This run uses the ASAP7 PDK with modified .lib files. The gates' delay, capacitance and power values were changed, so the results differ from those of the original ASAP7. The other PDK files (.lef, .gds, wire RC) are unchanged.

--- config.mk ---
export PLATFORM = asap7
export DESIGN_NAME = pipa_moding_sim
export DESIGN_NICKNAME = d
export VERILOG_FILES = /design/src/rtl/pipa_moding_sim.sv
export SDC_FILE = /design/constraint.sdc
export NUM_CORES = 1
export LEC_CHECK = 0
export BUFFER_PORTS_ARGS = -buffer_cell BUFx3_ASAP7_75t_R
export CAP_MARGIN = 20
export CORE_MARGIN = 1
export CORE_UTILIZATION = 50
export CORNER = WC
export CTS_CLUSTER_DIAMETER = 50
export DETAILED_ROUTE_END_ITERATION = 16
export PLACE_DENSITY = 0.72
export SETUP_SLACK_MARGIN = 2.0
export SYNTH_ARGS = -nofsm -noshare
export SYNTH_HDL_FRONTEND = slang
export SYNTH_SLANG_ARGS = --single-unit
export WC_NLDM_LIB_FILES = /design/modified/asap7sc7p5t_AO_RVT_SS_nldm_211120.lib /design/modified/asap7sc7p5t_INVBUF_RVT_SS_nldm_220122.lib /design/modified/asap7sc7p5t_OA_RVT_SS_nldm_211120.lib /design/modified/asap7sc7p5t_SIMPLE_RVT_SS_nldm_211120.lib /design/modified/asap7sc7p5t_SEQ_RVT_SS_nldm_220123.lib
--- constraint.sdc ---
# times in ps, capacitances in fF
create_clock -name clk -period 2160 [get_ports clk]
set_input_delay 432 -clock clk [delete_from_list [all_inputs] [get_ports clk]]
set_output_delay 432 -clock clk [all_outputs]
set_load 5 [all_outputs]
--- src/rtl/pipa_moding_sim.sv ---
`default_nettype none
// ============================================================================
//  Module      : pipa_moding_sim
//  Description : Multi-channel PIPA moding simulator. It splits the AGC PIPDAT
//                pulse stream into per-axis plus/minus pulses using a
//                programmable plus count per moding frame. It also provides
//                per-channel enables, frame-boundary config shadowing and
//                saturating signed net-pulse accumulators.
//  Revision    : 1.0 - initial release
// ============================================================================
module pipa_moding_sim #(
    parameter int CHANNELS = 3,
    parameter int FRAME    = 6,
    parameter int CW       = 4,
    parameter int AW       = 16
) (
    input  logic                   clk,
    input  logic                   rst_n,
    input  logic                   pipasw,
    input  logic                   pipdat,
    input  logic [CHANNELS-1:0]    enable,
    input  logic [CHANNELS*CW-1:0] plus_cnt,
    input  logic                   acc_clear,
    output logic [CHANNELS-1:0]    pipa_p,
    output logic [CHANNELS-1:0]    pipa_m,
    output logic [CW-1:0]          frame_pos,
    output logic                   frame_strobe,
    output logic [CHANNELS*AW-1:0] acc
);

    localparam logic [CW-1:0]        C_LAST  = CW'(FRAME - 1);
    localparam logic [CW-1:0]        C_FRAME = CW'(FRAME);
    localparam logic [CW-1:0]        C_HALF  = CW'(FRAME / 2);
    // Symmetric saturation limits: +(2^(AW-1)-1) and its negation.
    localparam logic signed [AW-1:0] C_MAX   = {1'b0, {(AW-1){1'b1}}};
    localparam logic signed [AW-1:0] C_MIN   = {1'b1, {(AW-2){1'b0}}, 1'b1};

    logic          pipasw_prev_q;
    logic          pipdat_prev_q;
    logic [CW-1:0] frame_pos_q;
    logic [CW-1:0] frame_pos_d;
    logic          frame_strobe_q;
    logic          frame_strobe_d;

    logic          w_sw_rise;
    logic          w_dat_rise;
    logic          w_wrap;
    logic [CHANNELS-1:0] w_plus_mode;

    assign w_sw_rise  = pipasw & ~pipasw_prev_q;
    assign w_dat_rise = pipdat & ~pipdat_prev_q;
    assign w_wrap     = w_sw_rise & (frame_pos_q == C_LAST);

    // Edge-detect history for PIPASW and PIPDAT.
    always_ff @(posedge clk or negedge rst_n) begin
        if (!rst_n) begin
            pipasw_prev_q <= 1'b0;
            pipdat_prev_q <= 1'b0;
        end else begin
            pipasw_prev_q <= pipasw;
            pipdat_prev_q <= pipdat;
        end
    end

    // Frame position advances on each PIPASW rising edge and wraps after FRAME-1.
    always_comb begin
        frame_pos_d    = frame_pos_q;
        frame_strobe_d = w_wrap;
        if (w_sw_rise) begin
            if (w_wrap) frame_pos_d = '0;
            else        frame_pos_d = frame_pos_q + 1'b1;
        end
    end

    // Frame counter and wrap strobe registers.
    always_ff @(posedge clk or negedge rst_n) begin
        if (!rst_n) begin
            frame_pos_q    <= '0;
            frame_strobe_q <= 1'b0;
        end else begin
            frame_pos_q    <= frame_pos_d;
            frame_strobe_q <= frame_strobe_d;
        end
    end

    assign frame_pos    = frame_pos_q;
    assign frame_strobe = frame_strobe_q;

    generate
        for (genvar c = 0; c < CHANNELS; c++) begin : g_ch
            logic [CW-1:0]        active_q;
            logic [CW-1:0]        active_d;
            logic [CW-1:0]        w_req;
            logic signed [AW-1:0] acc_q;
            logic signed [AW-1:0] acc_d;

            assign w_req          = plus_cnt[c*CW +: CW];
            // The mode comes from registered state only, so a count landing on
            // a PIPASW edge uses the pre-advance position.
            assign w_plus_mode[c] = (frame_pos_q < active_q);

            // Shadow the requested plus count at the frame wrap, clamped to FRAME.
            always_comb begin
                active_d = active_q;
                if (w_wrap) begin
                    active_d = (w_req > C_FRAME) ? C_FRAME : w_req;
                end
            end

            // Active plus count register; resets to the legacy half/half split.
            always_ff @(posedge clk or negedge rst_n) begin
                if (!rst_n) active_q <= C_HALF;
                else        active_q <= active_d;
            end

            // Saturating net-pulse counter; clear has priority over counting.
            always_comb begin
                acc_d = acc_q;
                if (acc_clear) begin
                    acc_d = '0;
                end else if (w_dat_rise && enable[c]) begin
                    if (w_plus_mode[c]) begin
                        if (acc_q != C_MAX) acc_d = acc_q + AW'(1);
                    end else begin
                        if (acc_q != C_MIN) acc_d = acc_q - AW'(1);
                    end
                end
            end

            // Accumulator register.
            always_ff @(posedge clk or negedge rst_n) begin
                if (!rst_n) acc_q <= '0;
                else        acc_q <= acc_d;
            end

            assign acc[c*AW +: AW] = acc_q;
            assign pipa_p[c]       = pipdat & enable[c] &  w_plus_mode[c];
            assign pipa_m[c]       = pipdat & enable[c] & ~w_plus_mode[c];
        end
    endgenerate

endmodule
`default_nettype wire
--- asap7_excerpts/config.mk ---
# From asap7/config.mk (excerpt)
# A value set with ?= is a default, which the design's own settings replace.
export DONT_USE_CELLS          = *x1p*_ASAP7* *xp*_ASAP7*
export DONT_USE_CELLS          += SDF* ICG*
export MIN_ROUTING_LAYER       ?= M2
export MIN_CLK_ROUTING_LAYER   ?= M4
export MAX_ROUTING_LAYER       ?= M7
--- asap7_excerpts/tech.lef ---
# From asap7/lef/asap7_tech_1x_201209.lef (excerpt)
LAYER M1
  TYPE ROUTING ;
  DIRECTION VERTICAL ;
  PITCH 0.036 ;
  WIDTH 0.018 ;
END M1
LAYER M2
  TYPE ROUTING ;
  DIRECTION HORIZONTAL ;
  WIDTH 0.018 ;
  PITCH 0.045 0.036 ;
END M2
LAYER M3
  TYPE ROUTING ;
  DIRECTION VERTICAL ;
  PITCH 0.036 ;
  WIDTH 0.018 ;
END M3
LAYER M4
  TYPE ROUTING ;
  DIRECTION HORIZONTAL ;
  PITCH 0.048 ;
  WIDTH 0.024 ;
END M4
LAYER M5
  TYPE ROUTING ;
  DIRECTION VERTICAL ;
  PITCH 0.048 ;
  WIDTH 0.024 ;
END M5
LAYER M6
  TYPE ROUTING ;
  DIRECTION HORIZONTAL ;
  PITCH 0.064 ;
  WIDTH 0.032 ;
END M6
LAYER M7
  TYPE ROUTING ;
  DIRECTION VERTICAL ;
  PITCH 0.064 ;
  WIDTH 0.032 ;
  TYPE ROUTING ;
  DIRECTION VERTICAL ;
END M7
# From asap7/lef/asap7sc7p5t_28_R_1x_220121a.lef (excerpt)
SITE asap7sc7p5t
  CLASS CORE ;
  SIZE 0.054 BY 0.270 ;
END asap7sc7p5t
--- asap7_excerpts/setRC.tcl ---
# From asap7/setRC.tcl (excerpt)
# kohm/um and fF/um, for estimates until the routed wires are extracted.
set_layer_rc -layer M2 -resistance 4.62311E-02 -capacitance 1.84542E-01
set_layer_rc -layer M3 -resistance 3.63251E-02 -capacitance 1.53955E-01
set_layer_rc -layer M4 -resistance 2.03083E-02 -capacitance 1.89434E-01
set_layer_rc -layer M5 -resistance 1.93005E-02 -capacitance 1.71593E-01
set_layer_rc -layer M6 -resistance 1.18619E-02 -capacitance 1.76146E-01
set_layer_rc -layer M7 -resistance 1.25311E-02 -capacitance 1.47030E-01
set_wire_rc -signal -resistance 3.23151E-02 -capacitance 1.73323E-01
set_wire_rc -clock -resistance 5.13971E-02 -capacitance 1.44549E-01
--- asap7_excerpts/modified/cells.lib ---
/* modified .lib (not the original values) */
/* An excerpt, not the whole library; the values are the modified ones that the flow read. Cells:
   for some kinds of gate, the type with the most instances after synthesis of the first run. It
   also covers part of the worst setup path after synthesis of the first run. Some of that path's
   arcs have their delay table, with only the index points near the path's slews and loads. The
   other tables are samples, cut to their first index points. Units and nominal conditions, the same
   in each file, are given once. Other cells, attributes and tables are omitted. */
/* /design/modified/asap7sc7p5t_AO_RVT_SS_nldm_211120.lib (modified) */
library (asap7sc7p5t_AO_RVT_SS_nldm_211120) {
  delay_model : table_lookup;
  capacitive_load_unit (1,ff);
  leakage_power_unit : "1pW";
  time_unit : "1ps";
  voltage_unit : "1V";
  nom_voltage : 0.63;
  lu_table_template (delay_template_7x7_x1) {
    variable_1 : input_net_transition;
    variable_2 : total_output_net_capacitance;
  }
  power_lut_template (power_template_7x7_x1) {
    variable_1 : input_transition_time;
    variable_2 : total_output_net_capacitance;
  }
  cell (AO21x1_ASAP7_75t_R) {
    area : 0.08748;
    leakage_power () {
      value : 3462.39;
    }
    pin (Y) {
      direction : output;
      function : "(A1 * A2) + (B)";
      max_capacitance : 46.08;
      timing () {
        related_pin : "A1";
        timing_sense : positive_unate;
        timing_type : combinational;
        cell_rise (delay_template_7x7_x1) {
          index_1 ("5, 10, 20");
          index_2 ("0.72, 1.44, 2.88");
          values ( \
            "22.568, 27.3703, 36.218", \
            "23.7228, 28.528, 37.3744", \
            "25.9565, 30.7303, 39.5797" \
          );
        }
      }
      internal_power () {
        related_pin : "B";
        when : "(!A1 * !A2)";
        rise_power (power_template_7x7_x1) {
          index_1 ("5, 10");
          index_2 ("0.72, 1.44");
          values ( \
            "0.0610999, 0.0631042", \
            "0.05933, 0.0614119" \
          );
        }
      }
    }
    pin (A1) {
      direction : input;
      capacitance : 0.421895;
      rise_capacitance : 0.421895;
      fall_capacitance : 0.415789;
    }
    pin (A2) {
      direction : input;
      capacitance : 0.433167;
      rise_capacitance : 0.432971;
      fall_capacitance : 0.433167;
    }
    pin (B) {
      direction : input;
      capacitance : 0.433896;
      rise_capacitance : 0.43078;
      fall_capacitance : 0.433896;
    }
  }
}
/* /design/modified/asap7sc7p5t_INVBUF_RVT_SS_nldm_220122.lib (modified) */
library (asap7sc7p5t_INVBUF_RVT_SS_nldm_211120) {
  lu_table_template (delay_template_7x7_x1) {
    variable_1 : input_net_transition;
    variable_2 : total_output_net_capacitance;
  }
  power_lut_template (power_template_7x7_x1) {
    variable_1 : input_transition_time;
    variable_2 : total_output_net_capacitance;
  }
  cell (BUFx2_ASAP7_75t_R) {
    area : 0.0729;
    leakage_power () {
      value : 3187.17;
    }
    pin (Y) {
      direction : output;
      function : "A";
      max_capacitance : 92.16;
      timing () {
        related_pin : "A";
        timing_sense : positive_unate;
        timing_type : combinational;
        cell_rise (delay_template_7x7_x1) {
          index_1 ("5, 10, 20, 40");
          index_2 ("1.44, 2.88, 5.76, 11.52");
          values ( \
            "24.4071, 29.7048, 39.3654, 58.0474", \
            "26.3042, 31.6256, 41.1868, 59.9505", \
            "29.897, 35.1704, 44.8399, 63.53", \
            "36.702, 41.9959, 51.6744, 70.2806" \
          );
        }
      }
      internal_power () {
        related_pin : "A";
        rise_power (power_template_7x7_x1) {
          index_1 ("5, 10, 20");
          index_2 ("1.44, 2.88");
          values ( \
            "0.0698363, 0.0730172", \
            "0.0688709, 0.0719452", \
            "0.0667468, 0.0693518" \
          );
        }
      }
    }
    pin (A) {
      direction : input;
      capacitance : 0.55715;
      rise_capacitance : 0.55715;
      fall_capacitance : 0.557013;
    }
  }
  cell (INVx1_ASAP7_75t_R) {
    area : 0.04374;
    leakage_power () {
      value : 1124.38;
    }
    pin (Y) {
      direction : output;
      function : "!A";
      max_capacitance : 46.08;
      timing () {
        related_pin : "A";
        timing_sense : negative_unate;
        timing_type : combinational;
        cell_rise (delay_template_7x7_x1) {
          index_1 ("5, 10, 20");
          index_2 ("0.72, 1.44, 2.88");
          values ( \
            "9.14115, 13.4534, 21.9684", \
            "10.7691, 15.1111, 23.6358", \
            "13.9932, 18.4265, 26.9704" \
          );
        }
      }
    }
    pin (A) {
      direction : input;
      capacitance : 0.578766;
      rise_capacitance : 0.578766;
      fall_capacitance : 0.578112;
    }
  }
}
/* /design/modified/asap7sc7p5t_OA_RVT_SS_nldm_211120.lib (modified) */
library (asap7sc7p5t_OA_RVT_SS_nldm_211120) {
  lu_table_template (delay_template_7x7_x1) {
    variable_1 : input_net_transition;
    variable_2 : total_output_net_capacitance;
  }
  cell (OA21x2_ASAP7_75t_R) {
    area : 0.10206;
    leakage_power () {
      value : 5290.84;
    }
    pin (Y) {
      direction : output;
      function : "(A1 * B) + (A2 * B)";
      max_capacitance : 92.16;
      timing () {
        related_pin : "A1";
        timing_sense : positive_unate;
        timing_type : combinational;
        cell_rise (delay_template_7x7_x1) {
          index_1 ("5, 10");
          index_2 ("1.44, 2.88");
          values ( \
            "31.7072, 37.7995", \
            "33.3148, 39.4155" \
          );
        }
      }
    }
    pin (A1) {
      direction : input;
      capacitance : 0.436054;
      rise_capacitance : 0.432081;
      fall_capacitance : 0.436054;
    }
    pin (A2) {
      direction : input;
      capacitance : 0.461485;
      rise_capacitance : 0.461485;
      fall_capacitance : 0.460823;
    }
    pin (B) {
      direction : input;
      capacitance : 0.451867;
      rise_capacitance : 0.451867;
      fall_capacitance : 0.446715;
    }
  }
}
/* /design/modified/asap7sc7p5t_SIMPLE_RVT_SS_nldm_211120.lib (modified) */
library (asap7sc7p5t_SIMPLE_RVT_SS_nldm_211120) {
  lu_table_template (delay_template_7x7_x1) {
    variable_1 : input_net_transition;
    variable_2 : total_output_net_capacitance;
  }
  cell (AND3x1_ASAP7_75t_R) {
    area : 0.08748;
    leakage_power () {
      value : 1583.19;
    }
    pin (Y) {
      direction : output;
      function : "(A * B * C)";
      max_capacitance : 46.08;
      timing () {
        related_pin : "B";
        timing_sense : positive_unate;
        timing_type : combinational;
        cell_rise (delay_template_7x7_x1) {
          index_1 ("5, 10, 20");
          index_2 ("0.72, 1.44");
          values ( \
            "28.2718, 33.2338", \
            "29.345, 34.2977", \
            "31.3836, 36.3183" \
          );
        }
      }
    }
    pin (A) {
      direction : input;
      capacitance : 0.406014;
      rise_capacitance : 0.404814;
      fall_capacitance : 0.406014;
    }
    pin (B) {
      direction : input;
      capacitance : 0.378238;
      rise_capacitance : 0.378238;
      fall_capacitance : 0.371468;
    }
    pin (C) {
      direction : input;
      capacitance : 0.377654;
      rise_capacitance : 0.377654;
      fall_capacitance : 0.369575;
    }
  }
  cell (FAx1_ASAP7_75t_R) {
    area : 0.20412;
    leakage_power () {
      value : 2816.59;
    }
    pin (CON) {
      direction : output;
      function : "(!A * !B) + (!A * !CI) + (!B * !CI)";
      max_capacitance : 46.08;
      timing () {
        related_pin : "A";
        timing_sense : negative_unate;
        timing_type : combinational;
        cell_rise (delay_template_7x7_x1) {
          index_1 ("5, 10, 20");
          index_2 ("0.72, 1.44, 2.88");
          values ( \
            "24.9607, 32.9459, 48.7821", \
            "26.4188, 34.4284, 50.3025", \
            "28.9942, 37.0323, 52.8915" \
          );
        }
      }
    }
    pin (SN) {
      direction : output;
      function : "(A * B * !CI) + (A * !B * CI) + (!A * B * CI) + (!A * !B * !CI)";
      max_capacitance : 46.08;
    }
    pin (A) {
      direction : input;
      capacitance : 1.78231;
      rise_capacitance : 1.78231;
      fall_capacitance : 1.77881;
    }
    pin (B) {
      direction : input;
      capacitance : 1.95016;
      rise_capacitance : 1.94908;
      fall_capacitance : 1.95016;
    }
    pin (CI) {
      direction : input;
      capacitance : 1.47987;
      rise_capacitance : 1.47499;
      fall_capacitance : 1.47987;
    }
  }
  cell (NAND2x1_ASAP7_75t_R) {
    area : 0.08748;
    leakage_power () {
      value : 1958.21;
    }
    pin (Y) {
      direction : output;
      function : "(!A) + (!B)";
      max_capacitance : 46.08;
      timing () {
        related_pin : "A";
        timing_sense : negative_unate;
        timing_type : combinational;
        cell_rise (delay_template_7x7_x1) {
          index_1 ("5, 10, 20");
          index_2 ("0.72, 1.44");
          values ( \
            "17.6626, 23.2631", \
            "19.6026, 25.2513", \
            "23.777, 29.3913" \
          );
        }
      }
    }
    pin (A) {
      direction : input;
      capacitance : 0.693674;
      rise_capacitance : 0.693674;
      fall_capacitance : 0.669315;
    }
    pin (B) {
      direction : input;
      capacitance : 0.693333;
      rise_capacitance : 0.693264;
      fall_capacitance : 0.693333;
    }
  }
  cell (NOR2x1_ASAP7_75t_R) {
    area : 0.08748;
    leakage_power () {
      value : 2096.42;
    }
    pin (Y) {
      direction : output;
      function : "(!A * !B)";
      max_capacitance : 46.08;
      timing () {
        related_pin : "A";
        timing_sense : negative_unate;
        timing_type : combinational;
        cell_rise (delay_template_7x7_x1) {
          index_1 ("5, 10, 20");
          index_2 ("0.72, 1.44, 2.88");
          values ( \
            "12.1319, 16.1775, 24.1803", \
            "13.5518, 17.6274, 25.6632", \
            "16.0099, 20.116, 28.2006" \
          );
        }
      }
    }
    pin (A) {
      direction : input;
      capacitance : 1.00602;
      rise_capacitance : 0.977008;
      fall_capacitance : 1.00602;
    }
    pin (B) {
      direction : input;
      capacitance : 1.02255;
      rise_capacitance : 1.02255;
      fall_capacitance : 1.02071;
    }
  }
  cell (OR4x1_ASAP7_75t_R) {
    area : 0.10206;
    leakage_power () {
      value : 1797.33;
    }
    pin (Y) {
      direction : output;
      function : "(A) + (B) + (C) + (D)";
      max_capacitance : 46.08;
      timing () {
        related_pin : "A";
        timing_sense : positive_unate;
        timing_type : combinational;
        cell_rise (delay_template_7x7_x1) {
          index_1 ("5, 10, 20");
          index_2 ("0.72, 1.44");
          values ( \
            "14.6932, 18.4127", \
            "16.1216, 19.8417", \
            "18.8165, 22.5444" \
          );
        }
      }
    }
    pin (A) {
      direction : input;
      capacitance : 0.426571;
      rise_capacitance : 0.426571;
      fall_capacitance : 0.424401;
    }
    pin (B) {
      direction : input;
      capacitance : 0.392608;
      rise_capacitance : 0.38768;
      fall_capacitance : 0.392608;
    }
    pin (C) {
      direction : input;
      capacitance : 0.389507;
      rise_capacitance : 0.383419;
      fall_capacitance : 0.389507;
    }
    pin (D) {
      direction : input;
      capacitance : 0.404208;
      rise_capacitance : 0.396774;
      fall_capacitance : 0.404208;
    }
  }
  cell (TIEHIx1_ASAP7_75t_R) {
    area : 0.04374;
    leakage_power () {
      value : 2.36989;
    }
    pin (H) {
      direction : output;
      function : "1";
    }
  }
  cell (XNOR2x2_ASAP7_75t_R) {
    area : 0.16038;
    leakage_power () {
      value : 6953.52;
    }
    pin (Y) {
      direction : output;
      function : "(A * B) + (!A * !B)";
      max_capacitance : 92.16;
      timing () {
        related_pin : "A";
        timing_sense : positive_unate;
        timing_type : combinational;
        when : "B";
        cell_rise (delay_template_7x7_x1) {
          index_1 ("5, 10");
          index_2 ("1.44, 2.88");
          values ( \
            "37.0598, 43.8992", \
            "38.5978, 45.4396" \
          );
        }
      }
    }
    pin (A) {
      direction : input;
      capacitance : 0.730775;
      rise_capacitance : 0.730115;
      fall_capacitance : 0.730775;
    }
    pin (B) {
      direction : input;
      capacitance : 0.695621;
      rise_capacitance : 0.695621;
      fall_capacitance : 0.626655;
    }
  }
}
/* /design/modified/asap7sc7p5t_SEQ_RVT_SS_nldm_220123.lib (modified) */
library (asap7sc7p5t_SEQ_RVT_SS_nldm_220123) {
  lu_table_template (delay_template_7x7) {
    variable_1 : input_net_transition;
    variable_2 : total_output_net_capacitance;
  }
  power_lut_template (passive_power_template_7x1) {
    variable_1 : input_transition_time;
  }
  cell (DFFASRHQNx1_ASAP7_75t_R) {
    area : 0.37908;
    leakage_power () {
      value : 4164.57;
    }
    pin (QN) {
      direction : output;
      function : "IQN";
      max_capacitance : 46.08;
      timing () {
        related_pin : "CLK";
        timing_sense : non_unate;
        timing_type : rising_edge;
        cell_rise (delay_template_7x7) {
          index_1 ("5, 10");
          index_2 ("0.72, 1.44");
          values ( \
            "51.2795, 56.8085", \
            "52.5321, 58.071" \
          );
        }
      }
    }
    pin (CLK) {
      direction : input;
      capacitance : 0.47738;
      rise_capacitance : 0.47738;
      fall_capacitance : 0.476736;
      internal_power () {
        when : "(!D * !RESETN * !SETN * !QN)";
        rise_power (passive_power_template_7x1) {
          index_1 ("5, 10");
          values ( \
            "0.110379, 0.109562" \
          );
        }
      }
    }
    pin (D) {
      direction : input;
      capacitance : 0.580592;
      rise_capacitance : 0.580592;
      fall_capacitance : 0.573862;
    }
    pin (RESETN) {
      direction : input;
      capacitance : 0.774428;
      rise_capacitance : 0.774428;
      fall_capacitance : 0.771173;
    }
    pin (SETN) {
      direction : input;
      capacitance : 1.12905;
      rise_capacitance : 1.12905;
      fall_capacitance : 1.12849;
    }
    ff (IQN,IQNN) {
      clear : "!SETN";
      clocked_on : "CLK";
      next_state : "!D";
      preset : "!RESETN";
    }
  }
}
(results with the modified .lib)
# Word level (Yosys, flattened, before mapping)
# Index checks and enable logic that the tools add are counted.
# op_classes
addsub,7
n_reduce_logical,12
n_lt_le_gt_ge,6
n_mux,19
n_eq_ne,10
n_bitwise,17
# op_table
op,count
2-to-1 mux 16 bit,15
!= test 16 bit (second input constant),6
adder 16 x 2 -> 16 bit (second input constant),3
subtractor 16 x 2 -> 16 bit (second input constant),3
2-to-1 mux 4 bit,4
AND 1 bit,12
> comparator 4 x 3 -> 1 bit (second input constant),3
less-than comparator 4 bit,3
!= test 3 x 2 -> 1 bit (second input constant),3
AND reduction 3 bit,3
nonzero test 3 bit,3
nonzero test 2 bit,3
inverter 1 bit,5
adder 4 x 1 -> 4 bit (second input constant),1
equality test 4 x 3 -> 1 bit (second input constant),1
logical AND 1 bit,3
# totals
reg_bits,67
output_inout_bits,59
in_bits,20

# Logic depth before layout (Yosys ltp)
# Gate-level depths: netlist of the first run.
# depth
depth_word,5
ltp_mapped,16
ltp_nobuf,13

# Worst setup path after synthesis of the first run
# Ideal clock, no wire load.
# synth_timing
path_type,input -> output
startpoint,in enable[0]
endpoint,out pipa_p[0]
n_path_buf,1
t_required_ps,1728.0
cell_stages,2
t_arrival_ps,498.8
slack_ps,1229.2
cell_sequence,AND3x1 -> BUFx2
# synth_via
elab_chain_len,2
# synth_rtl
element,line_no,text
from (decl),21,"input logic [CHANNELS-1:0] enable,"
AND 1 bit (2 in series),137,assign pipa_p[c] = pipdat & enable[c] & w_plus_mode[c];
to (decl),24,"output logic [CHANNELS-1:0] pipa_p,"
# No other way between the ends.

# Final worst setup path of the first run
# layout_timing
startpoint,"reg frame_pos_q[1], in the netlist frame_pos[1]"
endpoint,out pipa_p[0]
# layout_via
elab_chain_len,2
# layout_rtl
element,line_no,text
from (decl),40,logic [CW-1:0] frame_pos_q;
from (signal assigned),81,frame_pos_q <= frame_pos_d;
less-than comparator 4 bit,100,assign w_plus_mode[c] = (frame_pos_q < active_q);
AND 1 bit,137,
# No other way between the ends.

# Cells and area after synthesis of the first run, for the excerpt's cell types
# synth_cell_usage
lib_cell,count,area_um2
INVx1,87,3.805
BUFx2,72,5.249
DFFASRHQNx1,64,24.261
AO21x1,54,4.724
AND3x1,52,4.549
OR4x1,31,3.164
XNOR2x2,26,4.170
NAND2x1,26,2.274
NOR2x1,26,2.274
OA21x2,25,2.552
FAx1,2,0.408
TIEHIx1,1,0.044
other types (29),235,27.921
total,701,85.395

# Slew, load and delay along the worst setup path after synthesis of the first run
# Ideal clock, no wire load.
# synth_launch
path_type,input -> output
port_arrival_ps,432.0
# synth_arcs
lib_cell,pins,edge_in_out,in_slew_ps,output_load_fF,cell_delay_ps
AND3x1,B->Y,rise->rise,0.0,0.56,26.1
BUFx2,A->Y,rise->rise,15.6,5.00,40.7
# synth_path_end
t_arrival_ps,498.8
t_required_ps,1728.0
slack_ps,1229.2

(results with the modified .lib)
==> results of run 1 <==
power breakdown:
part	switching (mW)	internal [mW]
combinational	0.0764	0.0540
sequential	0.00968	0.0154
clock	0.0119	0.00704
total	0.0980	0.0764
worst max-delay path, cell delays in order (launching register included):
cell and delay, ps:
DFFASRHQNx1 78, INVx2 32, OA211x2 78, OR3x1 88
INVx1 138, AND3x1 54, BUFx3 37
flip-flops by register name, summed over array words and instances (netlist names):
register and flops:
frame_pos 4, frame_strobe 1, g_ch.acc_q 48, pipdat_prev_q 1, pipasw_prev_q 1, g_ch.active_q 9
routing by layer:
layer | track usage (%) | vias up
M1 | - | 2563
M2 | 22.7 | 3836
M3 | 21.7 | 481
M4 | 2.18 | 76
M5 | 3.06 | 0
M6 | 0 | 0
M7 | 0 | -
kinds of logic after synthesis:
kind of cell	count (synthesis)	synth area share, %
compound gates	174	24.2
xor+xnor	26	4.88
fa+ha+maj	2	0.478
buf+inv	168	11.9
flops	64	28.4
other cells	1	0.0512
simple gates	266	30.1
placed cells by master (no fill, tap or decap), types with 7 or more instances in the layout:
cell type,instances
INVx1,87
BUFx3,78
DFFASRHQNx1,64
TIEHIx1,64
AO21x1,54
AND3x1,52
OR4x1,31
AND2x2,30
OR3x1,29
AND4x1,27
NOR2x1,26
NAND2x1,26
XNOR2x2,26
OA21x2,25
OAI21x1,24
AO32x1,13
OR5x1,13
OA211x2,10
AND5x1,10
OR2x2,9
BUFx4,9
OA31x2,8
OAI22x1,7
AOI22x1,7
how the worst max path moves through the flow:
stage	cells past startpoint	slack (ps)	end
after CTS	6	1130	pipa_p[0]
final	6	1121	pipa_p[0]
after global routing	6	1101	pipa_p[0]
after detailed placement	3	1184	pipa_m[0]
after global placement	3	1183	pipa_m[0]
after floorplan	2	1229	pipa_p[0]
final cells by class:
type	instances	area share, %
tie cells	64	2.98
repair buffers	80	7.42
flip-flops and latches	64	25.8
inverters	90	4.27
well taps	96	2.98
clock inverters	2	0.186
clock buffers	14	2.10
multi-input cells	468	54.2
stage by stage:
stage          cells  utilization, %  instance area [µm²]
5_1_grt          878            55.7                 93.9
2_1_floorplan    764               -                 88.2
3_3_place_gp     862            54.4                 91.8
4_1_cts          878            55.7                 93.9
3_5_place_dp     862            54.4                 91.8
6_report         878            55.7                 93.9
==> impl_metrics.yaml, run 1 <==
layout:
  antenna_cells: 0
  multiInputGateArea_um2: 51.0
  seq_area_um2: 24.3
  nets: 799
  drive_gt1_share_pct: 28.1
  n_fill_cell: 889
  area_growth_pct: 10.0
timing:
  rsz0062_at_grt: "no"
  fin_ws_ps: 1121
  holdWs_ps: 58.4
  worst_slew_pin_slew_ps: 249
  fin_crit_ps: 1039
  slew_headroom_pct: 22.1
  clock.fmax_mhz: 963
  fin_setup_tns_ps: 0
  clock_skew_ps: 7.95
  period_share_pct: 48.1
  setup_violations: 0
  hold_viol_final: 0
  slew_viol_final: 0
floorplan:
  die_area_um2: 227
  io_pins: 79
  core_area_um2: 169
  initial_utilization_pct: 50.6
  die-width_um: 15.1
  die_h_um: 15.1
  row_count: 48
cts:
  cts_hold_buf: 0
  cts_buffer_depth: 2
  cts_buffers: 9
  clk_latency_ps: 97
  ctsResizeCount: 0
  root_buffer: "BUFx4"
  cts.sink_count: 64
  htreeDepth: 3
  cts_setup_buffers: 0
  cts_tree: "built"
  path_clk_slew_ps: 37
worst_hold_path:
  hold_class: "reg -> reg"
  hold_depth: 1
  min_from: "g_ch[0].active_q[0]$_DFFE_PN1P_"
  hold_path_end: "g_ch[0].active_q[0]$_DFFE_PN1P_"
setup_path:
  arrival_ps: 607
  cp-end-kind: "output pin"
  worstSetupStartpointType: "flip-flop"
  worstSetupStartpoint: "frame_pos[1]$_DFFE_PN0P_"
  r2r_end: "g_ch[0].acc_q[12]$_DFFE_PN0P_"
  path_max_fanout: 22
  reg2reg_slack_ps: 1340
  r2r_cells: 12
  path_class: "reg -> out"
  timing.rr.start: "frame_pos[1]$_DFFE_PN0P_"
  worstPathRequired_ps: 1728
detailed_routing:
  vias_per_cell: 7.92
  ant_nets: 0
  m4_length_um: 198
  first_pass_iters: 4
  drt_iter0_markers: 225
  routedLengthm2_um: 677
  drc: 0
  wire_per_inst_um: 2.20
  highest_layer: "M5"
  wl_m3_um: 995
  vias: 6956
  wl_um: 1930
logic_synthesis:
  yosysMostFrequentCell: "INVx1"
  netlist_top_cells_count: "INVx1 (87), BUFx2 (72), DFFASRHQNx1 (64)"
  synthCells: 701
  synth_area_leader_cell: "DFFASRHQNx1"
  synth_cell_types: 41
  synth_seq_cells: 64
  synth-main-ff-cell: "DFFASRHQNx1"
  synth-seq-area-share_pct: 28.4
  syn_area_per_cell_um2: 0.122
  synth_warnings: 1
  synth_top_area_share_pct: 28.4
  ys_async_sr_fraction_pct: 100
  synthTopCellsByArea: "DFFASRHQNx1 (28%), BUFx2 (6.1%), AO21x1 (5.5%), AND3x1 (5.3%), XNOR2x2 (4.9%)"
  syn_area_um2: 85.4
pwr:
  leakage_nw: 1710
  peakVddDrop_mv: 0.624
  power_uw: 176
  p_per_area_mw_per_mm2: 1870
run_status:
  status: "finished, final reports clean"
place:
  dp_hpwl_um: 1430
  place.gp.congestion: 0.535
  pre_cts_ws_ps: 1184
  port_buffers: 78
job:
  maxCapViolCount: 0
global_routing:
  grt_util_all_layers_pct: 10.3
  grt_overflow: 0
  grt_max_degree: 38
  grt_pass1_wl_um: 3050
  grt_pass1_vias: 6343
(Power assumes the default switching activity.)
==> inputs of run 2 (changes only) <==
- ABC_AREA: default -> 1
- PLACE_DENSITY: 0.72 -> 0.71
- clock period: 2160 -> 1030 ps (I/O delays scaled with it)
(results with the modified .lib)
==> run 2 against run 1 <==
- core utilization increased by 0.73 points
- flip-flop and latch count unchanged
- power increased to 2.6 times the previous value
- first-iteration DRC count decreased by 71%
- clock power increased by 100%
- global-route usage decreased by 0.85 points
- area after synthesis increased by 8.0%
- sequential share of layout area decreased by 2.3 points
- sequential power increased by 82%
- non-clock buffer count increased by 2
- final cell count increased by 14%
- critical path type unchanged
- critical endpoint is now pipa_m[2]
- largest power group unchanged
==> impl_metrics.yaml, run 2 <==
timing:
  clock.fmax_mhz: 1300
  fin_crit_ps: 771
  fin_setup_tns_ps: 0
  period_share_pct: 74.8
  slew_headroom_pct: 28.4
  slew_viol_final: 0
  worst_slew_pin_slew_ps: 229
  clock_skew_ps: 7.75
  setup_violations: 0
  rsz0062_at_grt: "no"
  hold_viol_final: 0
cts:
  cts.sink_count: 64
  ctsResizeCount: 0
  cts_setup_buffers: 0
  cts_buffers: 9
  path_clk_slew_ps: 42
  cts_hold_buf: 0
  cts_tree: "built"
  cts_buffer_depth: 2
  root_buffer: "BUFx4"
  htreeDepth: 3
  clk_latency_ps: 97
layout:
  seq_area_um2: 24.3
  instances_no_fill: 1002
  final_cell_mix: "INVx1 (130), NOR2x1 (91), AOI21x1 (83)"
  antenna_cells: 0
  drive_gt1_share_pct: 30.3
  n_fill_cell: 1071
  regMostFlops: "g_ch.acc_q"
  multiInputGateArea_um2: 57.5
  largest_register_ffs: 48
  area_growth_pct: 11.9
  final_cell_area_um2: 103
  layout_commonest_cell: "INVx1"
  nets: 919
pwr:
  peakVddDrop_mv: 1.40
  power_uw: 463
  p_per_area_mw_per_mm2: 4490
  leakage_nw: 1930
global_routing:
  grt_pass1_vias: 6292
  grt_pass1_wl_um: 3000
  grt_util_all_layers_pct: 9.41
  grt_overflow: 0
  grt_max_degree: 44
job:
  maxCapViolCount: 0
floorplan:
  initial_utilization_pct: 50.4
  row_count: 50
  die_area_um2: 243
  core_area_um2: 183
  die_h_um: 15.6
  io_pins: 79
  die-width_um: 15.6
logic_synthesis:
  synth_cell_types: 38
  netlist_top_cells_count: "INVx1 (130), NOR2x1 (91), AOI21x1 (83)"
  synthTopCellsByArea: "DFFASRHQNx1 (26%), AOI21x1 (10%), NOR2x1 (8.6%), XOR2x2 (8.0%), AND2x2 (6.7%)"
  syn_area_per_cell_um2: 0.117
  synth_warnings: 1
  yosysMostFrequentCell: "INVx1"
  synth-main-ff-cell: "DFFASRHQNx1"
  synth_top_area_share_pct: 26.3
  syn_area_um2: 92.2
  synthCells: 789
  ys_async_sr_fraction_pct: 100
  synth-seq-area-share_pct: 26.3
  synth_seq_cells: 64
  synth_area_leader_cell: "DFFASRHQNx1"
detailed_routing:
  vias_per_cell: 6.80
  wl_m3_um: 912
  wire_per_inst_um: 1.85
  routedLengthm2_um: 761
  m4_length_um: 133
  drt_iter0_markers: 65
  ant_nets: 0
  vias: 6816
  drc: 0
  first_pass_iters: 4
  wl_um: 1860
place:
  place_area_um2: 101
  place.gp.congestion: 0.554
  place_inst: 986
  dp_hpwl_um: 1460
  port_buffers: 78
setup_path:
  path_class: "reg -> out"
  worstPathRequired_ps: 824
  cp-end-kind: "output pin"
  path_max_fanout: 20
  worstSetupStartpointType: "flip-flop"
  arrival_ps: 565
worst_hold_path:
  hold_class: "reg -> reg"
run_status:
  status: "finished, final reports clean"
## run 2: cell count changes after synthesis, sizes merged, moves of 13 or more
cell | previous run | this run
AND2 | 31 | 71
AND3 | 52 | 20
AO21 | 54 | 29
AO32 | 13 | 0
AOI21 | 4 | 83
BUF | 78 | 48
INV | 90 | 141
NOR2 | 26 | 93
OR4 | 31 | 5
XNOR2 | 26 | 2
XOR2 | 0 | 46
## run 2: metrics by stage
stage	setup slack, ps	hold WS, ps	util [%]
2_1_floorplan	465	62.4	-
3_3_place_gp	372	70.4	55.2
3_5_place_dp	367	72.6	55.2
4_1_cts	255	72.2	56.4
5_1_grt	230	75.4	56.4
6_report	259	70.8	56.4
## run 2: logic make-up after synthesis
logic type,count (synthesis),share of synthesized area [%]
and+or+nand+nor,284,28.0
xor gates and xnor gates,48,8.35
buffers and inverters,189,11.3
AOI/OAI and AO/OA,200,25.5
DFF,64,26.3
adders and majority gates,3,0.585
other,1,0.0474
## run 2: report_power, final
| part | internal (mW) | leakage [nW] | total (mW) | switching, mW |
|---|---|---|---|---|
| Clock | 0.0114 | 57.9 | 0.0386 | 0.0271 |
| Sequential | 0.0320 | 134 | 0.0458 | 0.0137 |
| Combinational | 0.134 | 1740 | 0.379 | 0.244 |
## run 2: final cells by class
| cell class | instances | share of cell area [%] |
|---|---|---|
| Clock buffer | 11 | 1.40 |
| Inverter | 141 | 6.23 |
| Clock inverter | 5 | 0.692 |
| Sequential cell | 64 | 23.5 |
| Multi-Input combinational cell | 535 | 55.7 |
| Timing Repair Buffer | 82 | 6.91 |
| Tap cell | 100 | 2.82 |
| Tie cell | 64 | 2.71 |
## run 2: per-layer routing
layer  up-vias  global-route usage [%]  part of all wire [%]
M7           -                       0                     0
M6           0                       0                     0
M5           0                    2.44                   2.6
M4          55                    2.42                   7.2
M3         296                    19.0                    49
M2        3799                    21.9                    41
M1        2666                       -                     -
## run 2: worst max-delay path, stage by stage (launching register included)
cell and delay, ps:
DFFASRHQNx1 109, INVx6 24, NAND2x2 23, NAND2x2 23, AOI21x1 108, INVx1 98, AND3x1 39, BUFx3 37
## run 2: worst paths after layout
path	from	endpoint	slack (ps)	cells after the start
max	frame_pos[1]$_DFFE_PN0P_	pipa_m[2]	259	7
min	g_ch[0].acc_q[8]$_DFFE_PN0P_	g_ch[0].acc_q[8]$_DFFE_PN0P_	71	1
max reg2reg	frame_pos[1]$_DFFE_PN0P_	g_ch[2].acc_q[10]$_DFFE_PN0P_	366	14
min reg2reg	g_ch[0].acc_q[8]$_DFFE_PN0P_	g_ch[0].acc_q[8]$_DFFE_PN0P_	71	1
max in group asynchronous	rst_n	g_ch[2].active_q[0]$_DFFE_PN1P_	678	2
min in group asynchronous	rst_n	g_ch[2].acc_q[5]$_DFFE_PN0P_	132	1
